## src/rtl/timer_apb_regif.sv

```systemverilog
// APB responder for the 8-bit timer: TDR/TCR/TSR register file, wait-state
// sequencing, W1C status flags and the control fields driven to the counter core.
module timer_apb_regif #(
    parameter int WAIT_STATES = 1
) (
    input  logic       pclk,
    input  logic       preset,
    input  logic       psel,
    input  logic       penable,
    input  logic       pwrite,
    input  logic [7:0] paddr,
    input  logic [7:0] pwdata,
    output logic [7:0] prdata,
    output logic       pready,
    output logic       pslverr,
    input  logic       ovf_set,
    input  logic       udf_set,
    output logic [7:0] tdr_q,
    output logic       load_o,
    output logic       updw_o,
    output logic       en_o,
    output logic [1:0] cks_o,
    output logic       tdr_load_pulse
);

    localparam logic [7:0] ADDR_TDR = 8'h00;
    localparam logic [7:0] ADDR_TCR = 8'h01;
    localparam logic [7:0] ADDR_TSR = 8'h02;
    localparam logic [7:0] TCR_MASK = 8'hB3;
    localparam logic [7:0] TSR_MASK = 8'h03;
    localparam logic [1:0] WAIT_CNT = WAIT_STATES[1:0];

    typedef enum logic [1:0] {IDLE, SETUP, ACCESS} state_t;

    state_t     state_q;
    state_t     state_d;
    logic [1:0] wait_cnt_q;

    logic [7:0] addr_p0;
    logic       wr_p0;
    logic [7:0] wdata_p0;

    logic [7:0] tdr_r;
    logic [7:0] tcr_r;
    logic [7:0] tsr_r;

    logic       in_xfer;
    logic       wait_done;
    logic       xfer_done;
    logic       addr_ok;
    logic       wr_commit;
    logic [7:0] tsr_clr;

    function automatic logic [7:0] read_mux(input logic [7:0] sel_addr,
                                            input logic [7:0] tdr_v,
                                            input logic [7:0] tcr_v,
                                            input logic [7:0] tsr_v);
        case (sel_addr)
            ADDR_TDR: return tdr_v;
            ADDR_TCR: return tcr_v;
            ADDR_TSR: return tsr_v;
            default:  return 8'h00;
        endcase
    endfunction

    // A set pulse always beats a simultaneous W1C of the same bit.
    function automatic logic [7:0] tsr_update(input logic [7:0] cur,
                                              input logic [7:0] clr,
                                              input logic       ovf,
                                              input logic       udf);
        return ((cur & ~clr) | {6'b0, udf, ovf}) & TSR_MASK;
    endfunction

    assign in_xfer   = (state_q != IDLE);
    assign wait_done = (wait_cnt_q == WAIT_CNT);
    assign xfer_done = in_xfer && psel && penable && wait_done && !preset;
    assign addr_ok   = (addr_p0 <= ADDR_TSR);
    assign wr_commit = xfer_done && wr_p0;
    assign tsr_clr   = (wr_commit && addr_p0 == ADDR_TSR) ? wdata_p0 : 8'h00;

    // ---- state register ----
    always_ff @(posedge pclk) begin
        if (preset) begin
            state_q    <= IDLE;
            wait_cnt_q <= 2'd0;
        end else begin
            state_q <= state_d;
            if (state_q == IDLE)
                wait_cnt_q <= 2'd0;
            else if (penable && !wait_done)
                wait_cnt_q <= wait_cnt_q + 2'd1;
        end
    end

    // ---- next-state logic ----
    always_comb begin
        state_d = state_q;
        case (state_q)
            IDLE:   if (psel && !penable) state_d = SETUP;
            SETUP,
            ACCESS: state_d = (!psel || xfer_done) ? IDLE : ACCESS;
            default: state_d = IDLE;
        endcase
    end

    // ---- output logic ----
    always_comb begin
        pready  = xfer_done;
        pslverr = xfer_done && !addr_ok;
        prdata  = 8'h00;
        if (xfer_done && !wr_p0)
            prdata = read_mux(addr_p0, tdr_r, tcr_r, tsr_r);
    end

    // ---- setup-phase capture (bus holds these stable through the access) ----
    always_ff @(posedge pclk) begin
        if (state_q == IDLE && psel && !penable) begin
            addr_p0  <= paddr;
            wr_p0    <= pwrite;
            wdata_p0 <= pwdata;
        end
    end

    // ---- register file, committed on the edge that ends the pready cycle ----
    always_ff @(posedge pclk) begin
        if (preset) begin
            tdr_r          <= 8'h00;
            tcr_r          <= 8'h00;
            tsr_r          <= 8'h00;
            tdr_load_pulse <= 1'b0;
        end else begin
            if (wr_commit && addr_p0 == ADDR_TDR)
                tdr_r <= wdata_p0;
            if (wr_commit && addr_p0 == ADDR_TCR)
                tcr_r <= wdata_p0 & TCR_MASK;
            tsr_r          <= tsr_update(tsr_r, tsr_clr, ovf_set, udf_set);
            tdr_load_pulse <= wr_commit && (addr_p0 == ADDR_TCR) && wdata_p0[7];
        end
    end

    assign tdr_q  = tdr_r;
    assign load_o = tcr_r[7];
    assign updw_o = tcr_r[5];
    assign en_o   = tcr_r[4];
    assign cks_o  = tcr_r[1:0];

endmodule

```

## config.mk

```make
export PLATFORM = asap7
export DESIGN_NAME = timer_apb_regif
export DESIGN_NICKNAME = d
export VERILOG_FILES = /design/src/rtl/timer_apb_regif.sv
export SDC_FILE = /design/constraint.sdc
export NUM_CORES = 1
export LEC_CHECK = 0
export ABC_AREA = 0
export BUFFER_PORTS_ARGS = -buffer_cell BUFx2_ASAP7_75t_R
export CAP_MARGIN = 20
export CORE_MARGIN = 1.2
export CORE_UTILIZATION = 54
export CORNER = BC
export DETAILED_ROUTE_END_ITERATION = 10
export PLACE_DENSITY = 0.82
export RECOVER_POWER = 100
export SLEW_MARGIN = 20
export SYNTH_ARGS = -nofsm -noshare
export SYNTH_HDL_FRONTEND = slang
export SYNTH_SLANG_ARGS = --single-unit
```

## constraint.sdc

```tcl
# times in ps, capacitances in fF
create_clock -name pclk -period 280 [get_ports pclk]
set_clock_uncertainty 5 [all_clocks]
set_input_delay 70 -clock pclk [delete_from_list [all_inputs] [get_ports pclk]]
set_output_delay 70 -clock pclk [all_outputs]
set_load 2 [all_outputs]
```

## After elaboration in Yosys (flattened, before gate mapping)

Index checks and enable logic that the tools add are counted.

| storage, ports and cells | value |
|---|---|
| latch bits | 0 |
| flip-flop bits (word level) | 37 |
| bits in read-only memories | 0 |
| input port bits | 23 |
| bits in writable memories | 0 |
| memories kept | 0 |
| output and inout port bits | 24 |

| cells by class | value |
|---|---|
| reductions and logical operators | 27 |
| bitwise logic cells | 3 |
| add/subtract/negate cells | 1 |
| equal/unequal tests | 6 |
| multipliers | 0 |
| shift operators | 0 |
| divide/modulo/power cells | 0 |
| mux-type cells | 6 |
| $lt $le $gt $ge | 1 |

Operators with widths:

| cell | count |
|---|---|
| 8-bit one-hot mux with 3 select lines | 1 |
| 1-bit logical AND | 15 |
| 8-bit by 1-bit == test with 1-bit output, second input constant | 1 |
| 8-bit by 2-bit == test with 1-bit output, second input constant | 1 |
| 8-bit by 2-bit <= comparator with 1-bit output, second input constant | 1 |
| 8-bit zero test | 1 |
| 8-bit two-way mux | 1 |
| 1-bit zero test | 6 |
| 2-bit two-way mux | 3 |
| 2-bit by 1-bit == test with 1-bit output, second input constant | 2 |
| 2-bit one-hot mux with 2 select lines | 1 |
| 2-bit OR reduction | 2 |
| 2-bit by 1-bit adder with 2-bit output, second input constant | 1 |
| 2-bit AND | 1 |
| 2-bit == test, second input constant | 1 |
| 2-bit zero test | 1 |
| 2-bit by 1-bit != test with 1-bit output, second input constant | 1 |
| 2-bit NOT | 1 |
| 2-bit bitwise OR | 1 |
| 2-bit nonzero test | 1 |
| 1-bit logical OR | 1 |

## Logic depth before layout (Yosys ltp)

Gate-level depths: netlist of the first run.

| depth | value |
|---|---|
| depth after elaboration | 11 |
| mapped depth | 6 |
| mapped depth without buffers | 4 |

## Least setup slack after synthesis of the first run

OpenSTA, ideal clock, no wires.

| timing | value |
|---|---|
| path type | in2out |
| start point | input port preset |
| end point | output port prdata[0] |
| path slack | 36.4 ps |
| data arrival time | 168.6 ps |
| buffers on the path | 1 |
| stages on the path | 5 |
| cell sequence | INVx2 > AND4x2 > BUFx3 > AND3x1 > AND4x1 |

| on the way | value |
|---|---|
| longest elaborated chain between the ends | 4 |

Ends and longest elaborated chain:

| what | line | source |
|---|---|---|
| start, declared | 7 | `input logic preset,` |
| 1-bit zero test | 76 | `assign xfer_done = in_xfer && psel && penable && wait_done && !preset;` |
| 1-bit logical AND | 76 |  |
| 1-bit logical AND | 111 | `if (xfer_done && !wr_p0)` |
| 8-bit two-way mux | 111 |  |
| end, declared | 13 | `output logic [7:0] prdata,` |

No other way between the ends.

## Worst setup path after layout of the first run

| timing | value |
|---|---|
| start point | register addr_p0[3] |
| end point | output port prdata[2] |

| on the way | value |
|---|---|
| longest elaborated chain between the ends | 3 |
| elaborated cells between the ends (all ways) | 5 |
| those cells by class | eq/ne: 2; mux: 2; reduce/logical: 1 |

Ends and longest elaborated chain:

| what | line | source |
|---|---|---|
| start, declared | 39 | `logic [7:0] addr_p0;` |
| start signal, assigned | 118 | `addr_p0 <= paddr;` |
| 8-bit by 2-bit == test with 1-bit output (tied with other cells) | 58 | `case (sel_addr)` |
| 8-bit one-hot mux with 3 select lines * | 58 |  |
| 8-bit two-way mux * | 111 |  |

Mark *: on every way between the ends. The rest lies on a longest branch, timed or not.

==> results of run 1 <==
-- critical path, delay by kind of cell, from the launching register on --
family / cells / cell delay [ps]
and+or+nand+nor: 4 / 107
buffers and inverters: 1 / 14
DFF: 1 / 42
-- sequential cells by signal, summed over array words and instances, names as in the netlist --
signal	flops
addr_p0	8
tdr_q	8
wdata_p0	8
tcr_r	5
state_q	2
tsr_r	2
wait_cnt_q	2
tdr_load_pulse	1
wr_p0	1
-- path summary, 6_finish.rpt --
kind	from	endpoint	slack [ps]	cells after the start
max	addr_p0[3]	prdata[2]	2	5
min	paddr[3]	addr_p0[3]	38	2
max reg2reg	addr_p0[0]	tcr_r[1]	94	4
min reg2reg	wdata_p0[4]	tdr_q[4]	38	2
-- cells in the mapped netlist, types with 4 or more instances --
master / count / area [um2]
OR5x1: 8 / 0.933
OA211x2: 7 / 0.816
INVx1: 28 / 1.22
OAI21x1: 8 / 0.933
NAND2x1: 9 / 0.787
AND4x2: 4 / 0.467
AND3x1: 4 / 0.350
AND2x2: 13 / 1.14
BUFx2: 5 / 0.365
DFFHQNx1: 37 / 10.8
OR2x2: 9 / 0.787
NOR2x1: 17 / 1.49
AND3x2: 4 / 0.408
AO21x1: 22 / 1.92
AND4x1: 9 / 0.919
-- timing repair --
action / in CTS / in global routing
setup buffers: 7 / 0
resized for setup: 2 / 8
gates cloned: 0 / 0
pin swaps: 1 / 1
endpoints found under the setup margin: 8 / 7
-- metal layers --
metal,routed length [um],GRT usage
M2,193,0.154
M3,212,0.135
M4,45,0.0359
M5,17,0.0209
M6,0,0
M7,0,0
-- cells by family (layout without fill, tap and decap cells) --
| logic type | after synthesis | count (layout) | synth area share |
|---|---|---|---|
| simple gates | 85 | 85 | 0.332 |
| flops | 37 | 37 | 0.418 |
| buf+inv | 38 | 91 | 0.0797 |
| compound gates | 42 | 42 | 0.170 |
-- report_power, final --
part | leakage, uW | internal (uW) | switching, uW
clock network | 0.000446 | 48.2 | 59.8
logic | 0.0131 | 37.5 | 33.2
registers | 0.00596 | 221 | 18.9
-- layout make-up --
| type | instances | area, um2 | area share |
|---|---|---|---|
| sequential | 37 | 10.8 | 0.342 |
| tap | 50 | 1.46 | 0.0462 |
| timing repair buffer | 56 | 4.29 | 0.136 |
| inverter | 29 | 1.30 | 0.0411 |
| multi-input combinational | 127 | 13.1 | 0.416 |
| clock buffer | 6 | 0.598 | 0.0189 |
-- through the flow --
stage	TNS [ps]	hold WS, ps	util	total power (uW)
floorplan	0	36.2	-	297
global placement	0	37.8	0.650	309
detailed placement	0	38.5	0.650	310
CTS	0	37.5	0.679	420
global route	-23.5	36.0	0.682	430
finish	0	38.2	0.682	419
==> results.yml, run 1 <==
cells_and_area:
  finalNetCount: 279
  final_cell_mix: "47 x BUFx2, 36 x DFFHQNx1, 27 x INVx1"
  antenna_cells: 0
  fillCellCount: 275
  final_common_cell: "BUFx2"
  fin_area_um2: 31.6
  syn_to_final_growth_pct: 22.3
  drive_above_1_share: 0.424
  instances_no_fill: 305
route:
  ant_nets: 0
  drc: 0
  wl_per_cell_um: 1.53
  drt_iter0_markers: 25
  drt-vias-per-instance: 6.06
  num_vias: 1847
  first_pass_iters: 2
  drt_wl_total_um: 468
yosys:
  ys_warn_count: 1
  synth_nets: 225
  synthFlopType: "DFFHQNx1"
  syn_inst: 202
  netlist_area_um2: 25.8
  synthArstFlopShare: 0
  ys_ff_latch: 37
  syn_avg_cell_area_um2: 0.128
  synth_cell_types: 26
  ys_seq_area_frac: 0.418
die:
  start_util: 0.557
  die_h_um: 9.31
  core_um2: 46.3
  io_pins: 47
  rows: 25
  die-area_um2: 86.7
  die_w_um: 9.31
placement:
  place_inst: 292
  gp_congestion: 0.500
  place_area_um2: 30.1
  post-place-ws_ps: 4.91
  port_buffers: 46
  hpwlAfterDp_um: 374
worst_setup_path:
  cp.arrival_ps: 203
  crit_chain: "AND4x2 > AND3x4 > AND5x2 > AND3x2 > BUFx3"
  endpoint_kind: "output pin"
  critPathSlowestCell: "DFFHQNx1"
  cp_slowest_stage_delay_ps: 42
  worstPathRequired_ps: 205
  critPathLaunchType: "register"
  crit_fanout: 6
  crit_type: "reg -> out"
clock_network:
  clk_pin_slew_ps: 22
  numCtsBuffers: 5
  cts_root_buffer: "BUFx2"
  cts_buffer_depth: 2
  htreeDepth: 2
  clock_latency_ps: 37
  numClockSinks: 37
  cts_tree: "done"
  ctsHoldBuffers: 0
timing:
  drv_slew: 0
  period_share: 0.992
  final-setup-viol-count: 0
  worst_pin_slew_ps: 71.6
  setup_ws_ps: 2.35
  final_hold_viol_count: 0
  min_period_ps: 278
  fmax_ghz: 3.60
  maxSlewHeadroom: 0.776
  rsz0062_at_grt: "yes"
power_and_ir_drop:
  irDropWorstVdd_mv: 3.42
  p_leak_uw: 0.0196
  p_per_area_mw_per_mm2: 13300
grt:
  grt.overflow.total: 0
  grt_usage: 0.0708
  grt_pass1_wl_um: 803
  grt_max_degree: 26
  grt_pass1_vias: 1813
min_path:
  hold_path_class: "in -> reg"
flow_run:
  maxCapViolations: 0
outcome:
  run_status: "complete, no violations"
Note: power is estimated with default switching activity, not from simulation.
==> run 2: changes to the inputs <==
--- a/config.mk
+++ b/config.mk
@@ -14,6 +14,7 @@
 export DETAILED_ROUTE_END_ITERATION = 10
 export PLACE_DENSITY = 0.82
 export RECOVER_POWER = 100
+export SKIP_LAST_GASP = 1
 export SLEW_MARGIN = 20
 export SYNTH_ARGS = -nofsm -noshare
 export SYNTH_HDL_FRONTEND = slang
==> constraint.sdc (replaced) <==
# times in ps, capacitances in fF
create_clock -name pclk -period 280 [get_ports pclk]
set_clock_uncertainty 5 [all_clocks]
set_input_delay 14 -clock pclk [delete_from_list [all_inputs] [get_ports pclk]]
set_output_delay 14 -clock pclk [all_outputs]
set_load 2 [all_outputs]
==> results.yml, run 2 (synthesized netlist as in run 1, its figures left out) <==
outcome:
  run_status: "complete, no violations"
worst_setup_path:
  crit_chain: "INVx1 > AND4x1 > AND5x1 > OA211x2 > BUFx2"
  cp.arrival_ps: 232
  cp_num_buf_inv: 2
  critPathSlowestCell: "AND4x1"
  cp_slowest_stage_delay_ps: 47
  endpoint_kind: "output pin"
  reg2reg_slack_ps: 78
  crit_family: "simple AND/OR/NAND/NOR gates"
  critPathLaunchType: "register"
  crit_fanout: 11
  worstPathRequired_ps: 261
  crit_type: "reg -> out"
timing:
  period_share: 0.896
  final_hold_viol_count: 0
  fmax_ghz: 3.99
  worst_pin_slew_ps: 141
  maxSlewHeadroom: 0.559
  holdWs_ps: 5.55
  drv_slew: 0
  fin_setup_tns_ps: 0
  min_period_ps: 251
  rsz0062_at_grt: "no"
  final-setup-viol-count: 0
  setup_ws_ps: 29.1
cells_and_area:
  final_common_cell: "BUFx2"
  antenna_cells: 0
  final_cell_mix: "85 x BUFx2, 37 x DFFHQNx1, 28 x INVx1"
  drive_above_1_share: 0.455
  syn_to_final_growth_pct: 26.4
  fillCellCount: 240
  fin_area_um2: 32.6
  finalNetCount: 302
route:
  route.m3.wl_um: 233
  first_pass_iters: 2
  ant_nets: 0
  drt-vias-per-instance: 6.21
  wl_per_cell_um: 1.56
  route.m4.wl_um: 49
  num_vias: 2044
  drt_iter0_markers: 38
  drt_wl_total_um: 512
  drc: 0
  wl_m2_um: 206
clock_network:
  clock_latency_ps: 38
  postCtsSetupBuffers: 0
  numCtsBuffers: 5
  cts_tree: "done"
  cts_root_buffer: "BUFx2"
  htreeDepth: 2
  clk_pin_slew_ps: 23
  cts_resized: 0
  cts_buffer_depth: 2
  numClockSinks: 37
die:
  core_um2: 46.3
  start_util: 0.557
  die_h_um: 9.31
  die_w_um: 9.31
  die-area_um2: 86.7
  io_pins: 47
  rows: 25
grt:
  grt_pass1_wl_um: 864
  grt_usage: 0.0754
  grt_pass1_vias: 1963
  grt.overflow.total: 0
  grt_max_degree: 26
placement:
  hpwlAfterDp_um: 372
  gp_congestion: 0.499
  place_area_um2: 29.8
  post-place-ws_ps: 74.8
  port_buffers: 46
min_path:
  hold_path_class: "in -> reg"
power_and_ir_drop:
  total_power_uw: 410
  irDropWorstVdd_mv: 2.79
  p_leak_uw: 0.0196
  p_per_area_mw_per_mm2: 12600
flow_run:
  maxCapViolations: 0
## run 2: changes by cell type in the layout (fill, tap and decap cells not counted), sizes merged
cell | before | now
BUF | 62 | 86
## run 2: area by class of cell
| type | instances | area (um2) | area share |
|---|---|---|---|
| multi-input cells | 127 | 12.8 | 0.392 |
| flip-flops and latches | 37 | 10.8 | 0.331 |
| repair buffers | 79 | 5.76 | 0.177 |
| well taps | 50 | 1.46 | 0.0447 |
| inverters | 29 | 1.28 | 0.0393 |
| clock buffers | 7 | 0.554 | 0.0170 |
## run 2: metrics by stage
step | util | std cells
after global placement | 0.645 | 289
final | 0.705 | 329
after detailed placement | 0.645 | 289
after CTS | 0.707 | 328
after global routing | 0.705 | 329
after floorplan | - | 202
## run 2: path summary, 6_finish.rpt
kind / startpoint / endpoint / depth (start not counted)
setup / recovery: wait_cnt_q[0] / prdata[5] / 5
hold / removal: preset / tsr_r[1] / 2
hold reg to reg: wdata_p0[7] / tdr_q[7] / 2
setup reg to reg: addr_p0[0] / tcr_r[4] / 4
## run 2: power by group
| group | internal [uW] | leakage [uW] | switching [uW] |
|---|---|---|---|
| Combinational | 38.9 | 0.0133 | 34.1 |
| Clock | 37.2 | 0.000348 | 61.0 |
| Sequential | 221 | 0.00592 | 18.5 |
## run 2: timing repair
| item | 4_1_cts | 5_1_grt |
|---|---|---|
| hold buffers | 32 | 1 |
| hold endpoints to repair | 21 | 1 |
| setup endpoints to repair | 0 | 0 |
## run 2: worst reg2reg max path: cells and delay by family, from the launching register on
| family | cells | stage delay (ps) |
|---|---|---|
| DFF | 1 | 66 |
| and+or+nand+nor | 2 | 69 |
| buffers and inverters | 1 | 43 |
| AOI/OAI and AO/OA | 1 | 12 |
## run 2: layer usage
layer | global-route usage | up-vias | share of wire
M4 | 0.0298 | 24 | 0.096
M2 | 0.165 | 1044 | 0.40
M5 | 0.0306 | 0 | 0.045
M7 | 0 | - | 0
M6 | 0 | 0 | 0
M3 | 0.143 | 130 | 0.46
M1 | - | 846 | -
==> run 3: changes to the inputs <==
--- a/config.mk
+++ b/config.mk
@@ -12,6 +12,7 @@
 export CORE_UTILIZATION = 54
 export CORNER = BC
 export DETAILED_ROUTE_END_ITERATION = 10
+export MAX_ROUTING_LAYER = M5
 export PLACE_DENSITY = 0.82
 export RECOVER_POWER = 100
 export SKIP_LAST_GASP = 1
==> results.yml, run 3 (synthesized netlist as in run 1, its figures left out) <==
outcome:
  run_status: "complete, no violations"
cells_and_area:
  syn_to_final_growth_pct: 26.4
  drive_above_1_share: 0.455
  antenna_cells: 0
  final_common_cell: "BUFx2"
  instances_no_fill: 329
  regArea_um2: 10.8
  post-route-util: 0.705
  fillCellCount: 271
  finalNetCount: 302
  final_cell_mix: "85 x BUFx2, 37 x DFFHQNx1, 28 x INVx1"
  multi_input_area_um2: 12.8
worst_setup_path:
  worstPathRequired_ps: 261
  cp_num_buf_inv: 2
  crit_chain: "INVx1 > AND4x1 > AND5x1 > OA211x2 > BUFx2"
  endpoint_kind: "output pin"
  cp-startpoint: "wait_cnt_q[0]"
  crit_fanout: 11
  r2r_start: "addr_p0[0]"
  reg2reg_slack_ps: 73
  critPathLaunchType: "register"
  cp.arrival_ps: 232
  crit_family: "simple AND/OR/NAND/NOR gates"
  worstRegToRegCells: 4
  cp_slowest_stage_delay_ps: 47
  timing.rr.end: "tcr_r[7]"
  critPathSlowestCell: "AND4x1"
  crit_type: "reg -> out"
timing:
  final_hold_viol_count: 0
  min_period_ps: 251
  drv_slew: 0
  fin_setup_tns_ps: 0
  rsz0062_at_grt: "no"
  final-setup-viol-count: 0
  fmax_ghz: 3.98
  holdWs_ps: 4.97
  period_share: 0.898
  maxSlewHeadroom: 0.566
  worst_pin_slew_ps: 139
flow_run:
  maxCapViolations: 0
placement:
  gp_congestion: 0.557
  port_buffers: 46
  hpwlAfterDp_um: 374
  place_inst: 289
clock_network:
  numClockSinks: 37
  cts_tree: "done"
  cts_resized: 0
  clock_latency_ps: 38
  numCtsBuffers: 5
  cts_root_buffer: "BUFx2"
  cts_buffer_depth: 2
  htreeDepth: 2
  clk_pin_slew_ps: 24
die:
  io_pins: 47
  die-area_um2: 86.7
  die_h_um: 9.31
  core_um2: 46.3
  start_util: 0.557
  die_w_um: 9.31
  rows: 25
power_and_ir_drop:
  p_leak_uw: 0.0196
  p_comb_frac: 0.178
  internal_power_uw: 297
  power_frac_seq: 0.584
  p_per_area_mw_per_mm2: 12600
  total_power_uw: 410
  irDropWorstVdd_mv: 2.11
  p_sw_uw: 113
  p_clk_frac: 0.238
  swShare: 0.276
min_path:
  whs_path_depth: 3
  hold_start: "penable"
  hold_end: "wait_cnt_q[0]"
  hold_path_class: "in -> reg"
grt:
  grt.overflow.total: 0
  grt_max_degree: 26
  grt_pass1_vias: 1920
  grt_pass1_wl_um: 822
  grt_usage: 0.0944
route:
  ant_nets: 0
  wl_per_cell_um: 1.53
  first_pass_iters: 3
  num_vias: 2006
  drt_iter0_markers: 22
  drt_wl_total_um: 502
  drt-vias-per-instance: 6.10
  drc: 0
[run 3: worst min-delay path, cell delays in order]
cell and delay (ps):
BUFx2 10, BUFx2 15, OA211x2 22
[run 3: power groups by stage]
stage                     Clock (uW)  Combinational [uW]  Sequential [uW]
after floorplan                    0                57.0              240
after global placement             0                61.7              247
after detailed placement           0                62.2              247
after CTS                       99.4                72.4              239
after global routing             105                76.4              241
final                           97.7                72.9              239
[run 3: worst max path at each step]
stage | slack [ps] | cells after the start | endpoint
after global routing | 20 | 5 | prdata[4]
after CTS | 43 | 5 | prdata[4]
final | 29 | 5 | prdata[4]
after detailed placement | 74 | 4 | tcr_r[5]
after global placement | 76 | 4 | tcr_r[5]
after floorplan | 108 | 4 | prdata[4]
[run 3: through the flow]
| stage | worst slack, ps | area (um2) |
|---|---|---|
| 5_1_grt | 19.8 | 32.6 |
| 4_1_cts | 42.9 | 32.8 |
| 3_3_place_gp | 76.4 | 29.8 |
| 2_1_floorplan | 108 | 25.8 |
| 3_5_place_dp | 73.7 | 29.8 |
| 6_report | 28.6 | 32.6 |
[run 3: area by class of cell]
type / count / area share
clock buffers: 7 / 0.0170
inverters: 29 / 0.0393
multi-input cells: 127 / 0.392
flip-flops and latches: 37 / 0.331
well taps: 50 / 0.0447
repair buffers: 79 / 0.177
[run 3: layer usage]
layer,GRT usage,up-vias,wire (um)
M4,0.0242,28,31
M5,0.0330,0,25
M3,0.138,95,229
M2,0.160,1037,215
M1,-,846,-
M7,-,-,0
M6,-,0,0
[run 3: timing repair]
| action | 4_1_cts | 5_1_grt |
|---|---|---|
| setup buffers | 0 | 0 |
| hold buffers | 33 | 0 |
| endpoints found under the hold margin | 21 | 0 |
